### config.mk
export PLATFORM = asap7
export DESIGN_NAME = eth_st_sink
export DESIGN_NICKNAME = d
export VERILOG_FILES = /design/src/rtl/eth_st_sink.sv
export SDC_FILE = /design/constraint.sdc
export NUM_CORES = 1
export LEC_CHECK = 0
export BUFFER_PORTS_ARGS = -buffer_cell BUFx2_ASAP7_75t_R
export CAP_MARGIN = 20
export CORE_UTILIZATION = 34
export CORNER = BC
export DETAILED_ROUTE_END_ITERATION = 8
export PLACE_DENSITY_LB_ADDON = 0.15
export REMOVE_ABC_BUFFERS = 1
export SYNTH_ARGS = -nofsm -noshare
export SYNTH_HDL_FRONTEND = slang
export SYNTH_SLANG_ARGS = --single-unit
### constraint.sdc
# times in ps, capacitances in fF
create_clock -name csi_clk -period 455 [get_ports csi_clk]
set_input_delay 45.5 -clock csi_clk [delete_from_list [all_inputs] [get_ports csi_clk]]
set_output_delay 45.5 -clock csi_clk [all_outputs]
set_load 0.5 [all_outputs]
### src/rtl/eth_st_sink.sv
// eth_st_sink: Avalon-ST packet sink that validates framing on incoming
// 64-bit beats and writes well-formed packets into a downstream FIFO.
// Orphan beats are discarded. Packets cut short by a new SOP are left
// partially written. Over-length packets are truncated, with the EOP bit
// forced on the last word that fits.
//
// Ports
//   csi_clk, rsi_reset_n       clock, async active-low reset
//   asi_ready/valid/data       Avalon-ST sink handshake and 64-bit payload
//   asi_startofpacket          SOP marker for the beat
//   asi_endofpacket            EOP marker for the beat
//   fifo_data, fifo_write      {eop, sop, data} word and its write strobe
//   fifo_almost_full           FIFO has 2 or fewer free words
//   cnt_clear                  synchronous clear of the statistics counters
//   pkt_done, pkt_len          completion pulse and beat count of the last packet
//   pkt_count                  packets completed (wrapping)
//   err_orphan, err_no_eop,    saturating error counters
//   err_trunc
module eth_st_sink #(
  parameter int unsigned MAX_WORDS = 1024
) (
  input  logic        csi_clk,
  input  logic        rsi_reset_n,
  output logic        asi_ready,
  input  logic        asi_valid,
  input  logic [63:0] asi_data,
  input  logic        asi_startofpacket,
  input  logic        asi_endofpacket,
  output logic [65:0] fifo_data,
  output logic        fifo_write,
  input  logic        fifo_almost_full,
  input  logic        cnt_clear,
  output logic        pkt_done,
  output logic [15:0] pkt_len,
  output logic [31:0] pkt_count,
  output logic [7:0]  err_orphan,
  output logic [7:0]  err_no_eop,
  output logic [7:0]  err_trunc
);

  typedef enum logic [1:0] {IDLE, RECV, DROP} state_t;

  localparam logic [16:0] MAX_W17 = 17'(MAX_WORDS);

  state_t      state;
  state_t      next_state;
  logic [15:0] wcnt;
  logic [15:0] next_wcnt;
  logic [16:0] wcnt_inc;
  logic        beat_ok;
  logic        start_pkt;
  logic        do_write;
  logic        wr_eop;
  logic        inc_orphan;
  logic        inc_no_eop;
  logic        inc_trunc;

  assign beat_ok = asi_valid & asi_ready;

  // Beat decode. A beat that opens a new packet (from IDLE, from RECV when
  // EOP was missing, or from DROP when SOP arrives without EOP) is funnelled
  // through start_pkt, so all three cases share one set of rules.
  always_comb begin
    next_state = state;
    next_wcnt  = wcnt;
    do_write   = 1'b0;
    wr_eop     = 1'b0;
    inc_orphan = 1'b0;
    inc_no_eop = 1'b0;
    inc_trunc  = 1'b0;
    start_pkt  = 1'b0;
    wcnt_inc   = {1'b0, wcnt} + 17'd1;
    if (beat_ok) begin
      case (state)
        IDLE: begin
          if (asi_startofpacket) begin
            start_pkt = 1'b1;
          end else begin
            inc_orphan = 1'b1;
            next_state = asi_endofpacket ? IDLE : DROP;
          end
        end
        RECV: begin
          if (asi_startofpacket) begin
            inc_no_eop = 1'b1;
            start_pkt  = 1'b1;
          end else begin
            do_write  = 1'b1;
            next_wcnt = wcnt_inc[15:0];
            if (asi_endofpacket) begin
              wr_eop     = 1'b1;
              next_state = IDLE;
            end else if (wcnt_inc == MAX_W17) begin
              wr_eop     = 1'b1;
              inc_trunc  = 1'b1;
              next_state = DROP;
            end
          end
        end
        DROP: begin
          // SOP+EOP while dropping is swallowed; it only ends the drop.
          if (asi_startofpacket && !asi_endofpacket) begin
            start_pkt = 1'b1;
          end else if (asi_endofpacket) begin
            next_state = IDLE;
          end
        end
        default: next_state = IDLE;
      endcase
      if (start_pkt) begin
        do_write   = 1'b1;
        next_wcnt  = 16'd1;
        wr_eop     = asi_endofpacket;
        next_state = asi_endofpacket ? IDLE : RECV;
      end
    end
  end

  // Ready follows the state being entered, so DROP keeps draining beats
  // even while the FIFO is nearly full. When cnt_clear coincides with an
  // increment, the clear is assigned last and takes effect.
  always_ff @(posedge csi_clk or negedge rsi_reset_n) begin
    if (!rsi_reset_n) begin
      state      <= IDLE;
      wcnt       <= 16'd0;
      asi_ready  <= 1'b0;
      fifo_write <= 1'b0;
      fifo_data  <= 66'd0;
      pkt_done   <= 1'b0;
      pkt_len    <= 16'd0;
      pkt_count  <= 32'd0;
      err_orphan <= 8'd0;
      err_no_eop <= 8'd0;
      err_trunc  <= 8'd0;
    end else begin
      state      <= next_state;
      wcnt       <= next_wcnt;
      asi_ready  <= (next_state == DROP) | ~fifo_almost_full;
      fifo_write <= do_write;
      pkt_done   <= do_write & wr_eop;
      if (do_write) begin
        fifo_data <= {wr_eop, asi_startofpacket, asi_data};
      end
      if (do_write && wr_eop) begin
        pkt_len   <= next_wcnt;
        pkt_count <= pkt_count + 32'd1;
      end
      if (inc_orphan && err_orphan != 8'hFF) begin
        err_orphan <= err_orphan + 8'd1;
      end
      if (inc_no_eop && err_no_eop != 8'hFF) begin
        err_no_eop <= err_no_eop + 8'd1;
      end
      if (inc_trunc && err_trunc != 8'hFF) begin
        err_trunc <= err_trunc + 8'd1;
      end
      if (cnt_clear) begin
        pkt_count  <= 32'd0;
        err_orphan <= 8'd0;
        err_no_eop <= 8'd0;
        err_trunc  <= 8'd0;
      end
    end
  end

endmodule

== Word level (Yosys, flattened, before mapping) ==
Index checks and enable logic that the tools add are counted.
Word-level totals
  register bits: 159
  input bits: 71
  output and inout port bits: 141
  logic and storage cells: 84
Operators by class
  add/sub/neg operators: 5
  equality and inequality tests: 7
  muxes and demuxes: 45
  bitwise logic cells: 4
  reductions and logical operators: 12
Operator list (number)
  $mux W16: 4
  $mux W32: 2
  $mux W8: 6
  $add A32 B1 Y32 const B: 1
  $add A8 B1 Y8 const B: 3
  $ne A8 B8 Y1 const B: 3
  $mux W1: 22
  $mux W2: 9
  $add A16 B1 Y17 const B: 1
  $eq A17 B11 Y1 const B: 1
  $reduce_bool A2 Y1: 4
  $pmux W2 S3: 1
  $logic_and A1 B1 Y1: 5
  $eq A2 B2 Y1 const B: 2
  $and A1 B1 Y1: 2
  $eq A2 B1 Y1 const B: 1
  $logic_not A2 Y1: 1
  $pmux W1 S2: 1
  $reduce_or A2 Y1: 1
  $logic_not A1 Y1: 1
  $not A1 Y1: 1
  $or A1 B1 Y1: 1

== Longest topological paths before layout ==
Gate-level depths: netlist of run 1.
  word-level depth: 11
  mapped depth: 10
  mapped depth without buffers: 8

== Worst setup path after synthesis of run 1 ==
OpenSTA, ideal clock, no wires.
  path kind: reg-to-reg
  from: reg wcnt[4]
  to: reg err_trunc[3]
  data arrival time: 276.1 ps
  setup slack: 164.3 ps
  stages on the path, launching flop included: 9
  path buffers: 1
  clock period less this slack: 290.7 ps
  cells stage by stage: DFFASRHQNx1 OR4x1 BUFx3 OR4x2 XNOR2x2 AND5x1 AND5x1 XNOR2x2 AND2x2
On the way
  cells in the longest elaborated chain, start to end: 9
Ends and longest elaborated chain
  from (decl): RTL line 47  | logic [15:0] wcnt;
  from (signal assigned): RTL line 137  | wcnt <= next_wcnt;
  $add A16 B1 Y17: RTL line 72  | wcnt_inc = {1'b0, wcnt} + 17'd1;
  $eq A17 B11 Y1: RTL line 93  | end else if (wcnt_inc == MAX_W17) begin
  $mux W1: RTL line 93
  $mux W1: RTL line 90  | if (asi_endofpacket) begin
  $mux W1: RTL line 84  | if (asi_startofpacket) begin
  $mux W1: RTL line 74  | case (state)
  $mux W1: RTL line 73  | if (beat_ok) begin
  $logic_and A1 B1 Y1: RTL line 154  | if (inc_trunc && err_trunc != 8'hFF) begin
  $reduce_bool A2 Y1 (no source line)
  to (signal assigned): RTL line 155  | err_trunc <= err_trunc + 8'd1;
  to (decl): RTL line 38  | output logic [7:0] err_trunc
No other way between the ends.
A chain may end at the register's enable or synchronous reset.

== Worst setup path after layout of run 1 ==
  from: reg wcnt[0]
  to: reg pkt_count[0]
On the way
  cells in the longest elaborated chain, start to end: 10
Ends and longest elaborated chain
  $add A16 B1 Y17: RTL line 72
  $eq A17 B11 Y1: RTL line 93
  $mux W1: RTL line 93
  $mux W1: RTL line 90
  $mux W1: RTL line 84
  $mux W1: RTL line 74
  $mux W1: RTL line 110  | if (start_pkt) begin
  $mux W1: RTL line 73
  $logic_and A1 B1 Y1: RTL line 144  | if (do_write && wr_eop) begin
  $reduce_bool A2 Y1 (no source line)
  to (signal assigned): RTL line 146  | pkt_count <= pkt_count + 32'd1;
  to (decl): RTL line 35  | output logic [31:0] pkt_count,
No other way between the ends.

==> results.sh, run 1 <==
export IMPL_ctsLongestPathBuffers=2
export IMPL_drt_pass1_iterations=4
export IMPL_avgViaCountPerCell=6.34
export IMPL_routedWlPerCell_microns=1.90
export IMPL_clkSlewWorstSetupHoldPaths_ps=14
export IMPL_grt_max_degree=70
export IMPL_postCtsSetupRepairBufs=0
export IMPL_criticalPathCategory="flip-flop to flip-flop"
export IMPL_yosys_area_share_adder_pct=0
export IMPL_grt_pass1_wl_microns=4050
export IMPL_grtUsageTotal_pct=7.58
export IMPL_drt_iter0_markers=189
export IMPL_ir_drop_mv=3.32
export IMPL_synth_comb_area_leader="simple AND/OR/NAND/NOR gates"
export IMPL_avgSynthCellArea_sq_um=0.140
export IMPL_slew_headroom_pct=37.7
export IMPL_finalClockSkew_ps=4.13
export IMPL_synth_compound_area_share_pct=15.5
export IMPL_path_buf_inv=1
export IMPL_rrSetupSlack_ps=85
export IMPL_synthSimpleGateAreaFrac_pct=21.5
export IMPL_drv_slew=0
export IMPL_fin_crit_ps=370
export IMPL_synth_top_cell_area_share_pct=51.7
export IMPL_fin_util_pct=44.3
export IMPL_diodes=0
export IMPL_die_height_microns=20.5
export IMPL_initial_core_util_pct=34.4
export IMPL_place_inst=1304
export IMPL_fillCellCount=1828
export IMPL_num_nets_final=1324
export IMPL_io_buffers=211
export IMPL_fmax_mhz=2710
export IMPL_numCtsBuffers=17
export IMPL_rsz0062_at_grt="no"
export IMPL_dp_hpwl_microns=1880
export IMPL_synth_xor_area_share_pct=2.48
export IMPL_period_share_pct=81.2
export IMPL_drc_errors=0
export IMPL_synth_seq_area_share_pct=51.7
export IMPL_fp_coreArea_sq_um=339
export IMPL_cap_viol_max_count=0
export IMPL_wirelength_microns=2660
export IMPL_crit_path_top_delay_cell="DFFASRHQNx1"
export IMPL_setup_viol=0
export IMPL_num_vias=8884
export IMPL_grt_pass1_vias=7863
export IMPL_startpoint_type="flip-flop"
export IMPL_gp_congestion=0.538
export IMPL_ant_nets=0
export IMPL_dieArea_sq_um=421
export IMPL_hold_violations=0
export IMPL_async_reset_ff_share_pct=100
export IMPL_crit_family="simple AND/OR/NAND/NOR gates"
export IMPL_cts_resized=0
export IMPL_cts_num_sinks=159
export IMPL_synth_top_cell_by_area="DFFASRHQNx1"
export IMPL_ys_warn_count=1
export IMPL_p_leak_nw=71.9
export IMPL_ys_types=33
export IMPL_status="finished clean"
export IMPL_clkLatencyLatePin_ps=64
export IMPL_max_stage_delay_ps=54
export IMPL_die_x_microns=20.5
export IMPL_ios=212
export IMPL_crit_required_ps=504
export IMPL_critPathCaptureType="flip-flop"
export IMPL_path_cells="OR3x1 > OR4x2 > XOR2x2 > OR4x1 > OA21x2 > INVx3 > XNOR2x2 > AND2x2"
export IMPL_cts_tree="done"
export IMPL_final_common_cell="BUFx2"
export IMPL_ys_flop_type="DFFASRHQNx1"
export IMPL_synth_area_top_cells="DFFASRHQNx1, AO21x1, AND2x2, INVx1, OR3x1"
export IMPL_syn2layout_area_growth_pct=28.9
export IMPL_worst_slew_pin_slew_ps=199
export IMPL_grt_overflow=0
export IMPL_cp_max_fo=32
export IMPL_hold_path_class="input port to flip-flop"
export IMPL_fin_cells=1401
export IMPL_layout_common_cells="BUFx2, INVx1, DFFASRHQNx1, TIEHIx1, AO21x1"
export IMPL_ys_seq_elements=159
export IMPL_cts_htree_levels=4
export IMPL_syn_area_sq_um=117
export IMPL_drive_above_1_share_pct=37.9
export IMPL_num_rows=68
export IMPL_cp_arrival_ps=418
export IMPL_ctsRootBufferMaster="BUFx4"
export IMPL_powerDensity_mw_per_mm2=10100
export IMPL_syn_instance_count=833
registers in the layout, summed over array words and instances, names as in the netlist:
signal      cells
err_orphan      8
pkt_len        16
err_no_eop      8
pkt_done        1
fifo_data      66
err_trunc       8
fifo_write      1
asi_ready       1
state           2
wcnt           16
pkt_count      32
power by group:
part           internal [mW]  total (mW)  switching, mW  leakage, nW
Combinational          0.268       0.468          0.200         50.4
Clock                  0.265       0.474          0.209         4.44
Sequential             0.537       0.582         0.0447         17.1
Total                   1.07        1.52          0.453         71.9
per-stage QoR:
step / TNS [ps] / cell area [sq um] / power [mW] / hold slack (ps) / worst slack [ps]
after detailed placement: 0 / 140 / 1.05 / 43.5 / 86.9
after CTS: 0 / 150 / 1.54 / 1.34 / 84.2
final: 0 / 150 / 1.52 / 5.39 / 85.5
after global placement: 0 / 140 / 1.05 / 43.9 / 89.1
after global routing: 0 / 150 / 1.58 / 1.15 / 71.2
after floorplan: -6.06 / 120 / 0.878 / 28.6 / -3.06
worst reg2reg max path: cells and delay by family (launching register included):
| family | cells | stage delay (ps) |
|---|---|---|
| compound gates | 1 | 48 |
| simple gates | 4 | 141 |
| buf+inv | 1 | 52 |
| flops | 1 | 54 |
| xor+xnor | 2 | 62 |
metal layers:
layer  global-route usage (%)  routed length (microns)  vias up
M4                       2.81                      287       95
M7                          0                        0        -
M1                          -                        -     3364
M3                       13.6                     1130      506
M5                       1.95                       86        0
M2                       19.2                     1150     4919
M6                          0                        0        0
worst paths after layout:
path / depth (start not counted) / endpoint / from
min reg2reg: 1 / pkt_count[11] / pkt_count[11]
max: 8 / pkt_count[0] / wcnt[0]
min in group asynchronous: 2 / fifo_data[15] / rsi_reset_n
min: 3 / fifo_data[48] / asi_data[48]
max in group asynchronous: 3 / err_trunc[6] / rsi_reset_n
max reg2reg: 8 / pkt_count[0] / wcnt[0]
Yosys cell counts (7+ instances only):
cell type	n
AO21x1	102
NAND2x1	25
AND5x1	8
AND2x2	88
XNOR2x2	15
INVx1	160
AOI21x1	11
BUFx2	33
OA21x2	29
AND3x1	24
OAI21x1	17
OR5x1	9
DFFASRHQNx1	159
OR2x2	21
OR4x1	25
OR3x1	34
NOR2x1	33
AOI211x1	7
area by class of cell:
class	count	area, sq um	share of cell area, %
inverter	161	7.09	4.72
tie	159	6.95	4.63
timing repair buffer	283	20.9	13.9
clock buffer	23	4.23	2.82
multi-input combinational	472	46.0	30.7
clock inverter	8	0.671	0.447
sequential	159	60.3	40.1
tap	136	3.97	2.64
timing repair:
action                     4_1_cts  5_1_grt
hold buffers                    65        1
setup endpoints to repair        0        0
hold endpoints to repair        65        4
kinds of logic (layout without fill, tap and decap cells):
group	Yosys count	in the layout
other	1	159
XOR/XNOR	18	18
AND/OR/NAND/NOR	275	275
flip-flops	159	159
AO/OA/AOI/OAI	179	179
buffers and inverters	201	475
Power figures use the tool's default switching activity.
==> inputs of run 2 (changes only) <==
--- a/config.mk
+++ b/config.mk
@@ -5,6 +5,7 @@
 export SDC_FILE = /design/constraint.sdc
 export NUM_CORES = 1
 export LEC_CHECK = 0
+export ABC_AREA = 1
 export BUFFER_PORTS_ARGS = -buffer_cell BUFx2_ASAP7_75t_R
 export CAP_MARGIN = 20
 export CORE_UTILIZATION = 34
==> constraint.sdc (replaced) <==
# times in ps, capacitances in fF
create_clock -name csi_clk -period 325 [get_ports csi_clk]
set_input_delay 32.5 -clock csi_clk [delete_from_list [all_inputs] [get_ports csi_clk]]
set_output_delay 32.5 -clock csi_clk [all_outputs]
set_load 0.5 [all_outputs]
==> run 2 against run 1 <==
  * Die area rose by 8.6%
  * Via count rose by 13%
  * Wire length rose by 15%
  * First-iteration DRC count fell by 7.9%
  * Synthesized cell count rose by 12%
  * Worst hold slack got worse by 2.9 ps
  * Sequential cell count did not move
  * Total power rose by 51%
  * Clock skew fell by 0.10 ps
  * Largest cell class unchanged
  * Largest power group unchanged
  * Highest routed layer unchanged
==> results.sh, run 2 <==
export IMPL_ys_warn_count=1
export IMPL_async_reset_ff_share_pct=100
export IMPL_rsz0062_at_grt="no"
export IMPL_synth_compound_area_share_pct=13.5
export IMPL_final_common_cell="BUFx2"
export IMPL_ios=212
export IMPL_gp_congestion=0.550
export IMPL_ant_nets=0
export IMPL_grtUsageTotal_pct=8.16
export IMPL_ctsLongestPathBuffers=2
export IMPL_synth_area_top_cells="DFFASRHQNx1, AND3x1, AO21x1, INVx1, NAND2x1"
export IMPL_drc_errors=0
export IMPL_yosys_area_share_adder_pct=0
export IMPL_syn_instance_count=937
export IMPL_numCtsBuffers=17
export IMPL_avgViaCountPerCell=6.10
export IMPL_cts_resized=0
export IMPL_syn_area_sq_um=128
export IMPL_clkSlewWorstSetupHoldPaths_ps=13
export IMPL_drt_pass1_iterations=4
export IMPL_synthSimpleGateAreaFrac_pct=27.9
export IMPL_crit_required_ps=373
export IMPL_num_nets_final=1557
export IMPL_synth_seq_area_share_pct=47.2
export IMPL_hold_path_class="input port to asynchronous set/reset pin"
export IMPL_regMostFlops="fifo_data"
export IMPL_cts_num_sinks=159
export IMPL_diodes=0
export IMPL_finalClockSkew_ps=4.03
export IMPL_fp_coreArea_sq_um=371
export IMPL_ys_flop_type="DFFASRHQNx1"
export IMPL_fin_crit_ps=306
export IMPL_fillCellCount=2022
export IMPL_num_rows=71
export IMPL_critPathCaptureType="flip-flop"
export IMPL_num_vias=10000
export IMPL_cp_max_fo=18
export IMPL_setup_tns_ps=0
export IMPL_initial_core_util_pct=34.4
export IMPL_grt_overflow=0
export IMPL_ys_types=31
export IMPL_yosysMostFrequentCell="INVx1"
export IMPL_hold_violations=0
export IMPL_setup_ws_ps=19.0
export IMPL_grt_pass1_vias=9439
export IMPL_setup_viol=0
export IMPL_wirelength_microns=3050
export IMPL_cts_htree_levels=4
export IMPL_drt_iter0_markers=174
export IMPL_p_leak_nw=84.7
export IMPL_ctsRootBufferMaster="BUFx4"
export IMPL_cts_tree="done"
export IMPL_status="finished clean"
export IMPL_avgSynthCellArea_sq_um=0.136
export IMPL_cp_arrival_ps=354
export IMPL_synth_common_cells="INVx1, DFFASRHQNx1, AND3x1"
export IMPL_powerDensity_mw_per_mm2=13400
export IMPL_synth_xor_area_share_pct=2.02
export IMPL_worst_slew_pin_slew_ps=182
export IMPL_ys_seq_elements=159
export IMPL_syn2layout_area_growth_pct=34.4
export IMPL_power_mw=2.29
export IMPL_largest_registers="fifo_data x66, pkt_count x32"
export IMPL_layout_common_cells="BUFx2, INVx1, DFFASRHQNx1, TIEHIx1, AND3x1"
export IMPL_criticalPathCategory="flip-flop to flip-flop"
export IMPL_synth_top_cell_by_area="DFFASRHQNx1"
export IMPL_grt_max_degree=67
export IMPL_die_x_microns=21.4
export IMPL_io_buffers=211
export IMPL_final_cell_area_sq_um=172
export IMPL_cap_viol_max_count=0
export IMPL_clkLatencyLatePin_ps=64
export IMPL_routedWlPerCell_microns=1.86
export IMPL_dpl_worst_slack_ps=22.2
export IMPL_period_share_pct=94.2
export IMPL_dieArea_sq_um=457
export IMPL_largest_reg_flops=66
export IMPL_synth_comb_area_leader="simple AND/OR/NAND/NOR gates"
export IMPL_drive_above_1_share_pct=36.7
export IMPL_placed_cell_area_sq_um=153
export IMPL_grt_pass1_wl_microns=4740
export IMPL_fmax_mhz=3270
export IMPL_dp_hpwl_microns=2160
export IMPL_slew_headroom_pct=43.2
export IMPL_synth_top_cell_area_share_pct=47.2
export IMPL_drv_slew=0
export IMPL_ir_drop_mv=3.95
export IMPL_startpoint_type="flip-flop"
export IMPL_die_height_microns=21.4
==> run 2: per-stage QoR <==
stage	utilization, %	hold WS (ps)	cells
3_5_place_dp	41.2	38.7	1421
6_report	46.3	2.46	1640
3_3_place_gp	41.2	38.8	1421
4_1_cts	45.9	0.0946	1618
5_1_grt	46.3	0.0100	1640
2_1_floorplan	-	15.6	1050
==> run 2: timing repair <==
item	4_1_cts	5_1_grt
setup buffers	0	0
hold buffers	166	22
hold endpoints to repair	113	22
==> run 2: report_power, final <==
group | leakage [nW] | switching (mW) | internal (mW)
Sequential | 16.9 | 0.0517 | 0.746
Combinational | 62.9 | 0.351 | 0.427
Clock | 4.90 | 0.296 | 0.420
Total | 84.7 | 0.699 | 1.59
==> run 2: cell families after synthesis <==
| kind of cell | count (synthesis) |
|---|---|
| AND/OR/NAND/NOR | 355 |
| buffers and inverters | 234 |
| AO/OA/AOI/OAI | 172 |
| flip-flops | 159 |
| XOR/XNOR | 16 |
| other | 1 |
==> run 2: worst max-delay path, cell delays in order, from the launching register on <==
cell	delay, ps
DFFASRHQNx1	53
NOR2x1	20
NAND2x1	21
NOR2x2	15
NAND2x2	16
INVx2	8
NOR2x2	10
INVx1	11
NAND2x2	12
OAI21x1	13
NAND2x2	25
INVx2	37
NAND2x1	24
NAND2x1	10
NOR2x1	9
==> run 2: final cells by class <==
class	count	area, sq um	share of cell area (%)
tie cells	159	6.95	4.05
flip-flops and latches	159	60.3	35.1
clock inverters	6	0.525	0.306
repair buffers	417	31.1	18.1
inverters	189	8.35	4.87
well taps	142	4.14	2.41
clock buffers	25	4.80	2.80
multi-input cells	543	55.5	32.3
==> run 2: path summary, 6_finish.rpt <==
kind | from | end | slack, ps | cells after the start
max | wcnt[6] | pkt_count[13] | 19 | 14
min | rsi_reset_n | pkt_count[31] | 2 | 3
max reg2reg | wcnt[6] | pkt_count[13] | 19 | 14
min reg2reg | err_trunc[7] | err_trunc[7] | 40 | 1
max in group asynchronous | rsi_reset_n | fifo_data[26] | 229 | 4
min in group csi_clk | asi_data[63] | fifo_data[63] | 5 | 4
==> run 2: routing by layer <==
layer | GRT usage (%) | wire [microns]
M7 | 0 | 0
M6 | 0 | 0
M2 | 17.9 | 1180
M5 | 2.40 | 114
M3 | 16.4 | 1500
M4 | 3.32 | 257
==> inputs of run 3 (changes only) <==
--- a/config.mk
+++ b/config.mk
@@ -11,7 +11,7 @@
 export CORE_UTILIZATION = 34
 export CORNER = BC
 export DETAILED_ROUTE_END_ITERATION = 8
-export PLACE_DENSITY_LB_ADDON = 0.15
+export PLACE_DENSITY = 0.69
 export REMOVE_ABC_BUFFERS = 1
 export SYNTH_ARGS = -nofsm -noshare
 export SYNTH_HDL_FRONTEND = slang
==> run 3 against run 2 <==
  * Core utilization decreased by 0.95 points
  * Clock power grew 1%
  * Critical path depth shrank 2
  * Final area shrank 2.1%
  * Cell count is 2.9% lower
  * First-iteration DRC count rose by 32%
  * Register-to-register slack better by 2 ps
==> results.sh, run 3 (synthesized netlist as in run 2, its figures left out) <==
export IMPL_fin_util_pct=45.3
export IMPL_final_common_cell="BUFx2"
export IMPL_hold_path_class="input port to flip-flop"
export IMPL_num_vias=10100
export IMPL_ir_drop_mv=4.30
export IMPL_num_rows=71
export IMPL_placed_cell_area_sq_um=152
export IMPL_setup_viol=0
export IMPL_fin_crit_ps=304
export IMPL_ctsRootBufferMaster="BUFx4"
export IMPL_routedWlPerCell_microns=1.90
export IMPL_fmax_mhz=3280
export IMPL_largest_registers="fifo_data x66, pkt_count x32"
export IMPL_fillCellCount=1799
export IMPL_drc_errors=0
export IMPL_drive_above_1_share_pct=34.7
export IMPL_worst_slew_pin_slew_ps=210
export IMPL_wirelength_microns=3020
export IMPL_num_nets_final=1509
export IMPL_hp_start="asi_data[57]"
export IMPL_die_x_microns=21.4
export IMPL_final_cell_area_sq_um=168
export IMPL_crit_required_ps=374
export IMPL_clkSlewWorstSetupHoldPaths_ps=14
export IMPL_largest_reg_flops=66
export IMPL_period_share_pct=93.7
export IMPL_clkLatencyLatePin_ps=64
export IMPL_critPathCaptureType="flip-flop"
export IMPL_drt_pass1_iterations=4
export IMPL_grtUsageTotal_pct=8.13
export IMPL_place_inst=1420
export IMPL_initial_core_util_pct=34.4
export IMPL_regMostFlops="fifo_data"
export IMPL_cts_resized=0
export IMPL_gp_congestion=0.560
export IMPL_grt_max_degree=67
export IMPL_grt_pass1_wl_microns=4760
export IMPL_drt_iter0_markers=229
export IMPL_cp_max_fo=34
export IMPL_cp_startpoint="wcnt[8]"
export IMPL_hold_violations=0
export IMPL_powerDensity_mw_per_mm2=13300
export IMPL_dieArea_sq_um=457
export IMPL_startpoint_type="flip-flop"
export IMPL_fp_coreArea_sq_um=371
export IMPL_cts_num_sinks=159
export IMPL_cts_tree="done"
export IMPL_diodes=0
export IMPL_grt_overflow=0
export IMPL_holdWs_ps=5.27
export IMPL_syn2layout_area_growth_pct=31.7
export IMPL_dp_hpwl_microns=2090
export IMPL_grt_pass1_vias=9552
export IMPL_cap_viol_max_count=0
export IMPL_power_mw=2.24
export IMPL_ant_nets=0
export IMPL_ios=212
export IMPL_criticalPathCategory="flip-flop to flip-flop"
export IMPL_die_height_microns=21.4
export IMPL_cp_arrival_ps=353
export IMPL_io_buffers=211
export IMPL_r2r_start="wcnt[8]"
export IMPL_finalClockSkew_ps=4.81
export IMPL_avgViaCountPerCell=6.32
export IMPL_rsz0062_at_grt="no"
export IMPL_numCtsBuffers=17
export IMPL_p_leak_nw=82.5
export IMPL_status="finished clean"
export IMPL_cts_htree_levels=4
export IMPL_fin_cells=1593
export IMPL_drv_slew=0
export IMPL_layout_common_cells="BUFx2, INVx1, DFFASRHQNx1, TIEHIx1, AND3x1"
export IMPL_ctsLongestPathBuffers=2
export IMPL_slew_headroom_pct=34.3
-- run 3: metal layers --
layer	up-vias	wire length, microns	track usage [%]
M1	3777	-	-
M2	5504	1070	17.4
M3	631	1520	16.6
M4	152	294	2.90
M5	0	133	2.88
M6	0	0	0
M7	-	0	0
-- run 3: final cells by class --
class | instances | area, sq um | share of cell area [%]
sequential | 159 | 60.3 | 35.9
multi-input combinational | 543 | 55.5 | 33.0
timing repair buffer | 369 | 27.4 | 16.3
inverter | 189 | 8.35 | 4.97
tie | 159 | 6.95 | 4.14
clock buffer | 26 | 4.97 | 2.96
tap | 142 | 4.14 | 2.46
clock inverter | 6 | 0.510 | 0.304
-- run 3: per-stage QoR --
stage,TNS [ps],setup slack (ps)
3_5_place_dp,0,29.6
4_1_cts,0,26.7
3_3_place_gp,0,34.9
5_1_grt,0,11.5
6_report,0,20.5
2_1_floorplan,-8968,-162
-- run 3: path summary, 6_finish.rpt --
kind,to,slack (ps),cells after the start
max reg2reg,pkt_count[18],21,12
min in group asynchronous,pkt_count[14],5,3
max in group asynchronous,pkt_count[5],221,4
min,fifo_data[57],5,4
max,pkt_count[18],21,12
min reg2reg,err_orphan[3],39,1
-- run 3: critical path, stage by stage, from the launching register on --
cell and delay, ps:
DFFASRHQNx1 63, NOR2x2 18, NAND2x1 20, NOR2x1 16, AOI21x1 15, NOR2x2 12
INVx1 12, NAND2x2 9, OAI21x1 15, NAND2x2 14, BUFx3 37, OR3x1 38
NAND2x2 9
-- run 3: report_power, final --
part / internal (mW) / switching, mW / leakage, nW
sequential: 0.746 / 0.0517 / 16.9
clock: 0.432 / 0.294 / 5.04
combinational: 0.376 / 0.339 / 60.6
-- run 3: timing repair --
action / CTS / global route
setup buffers: 0 / 0
endpoints found under the hold margin: 87 / 5
hold buffers: 136 / 5
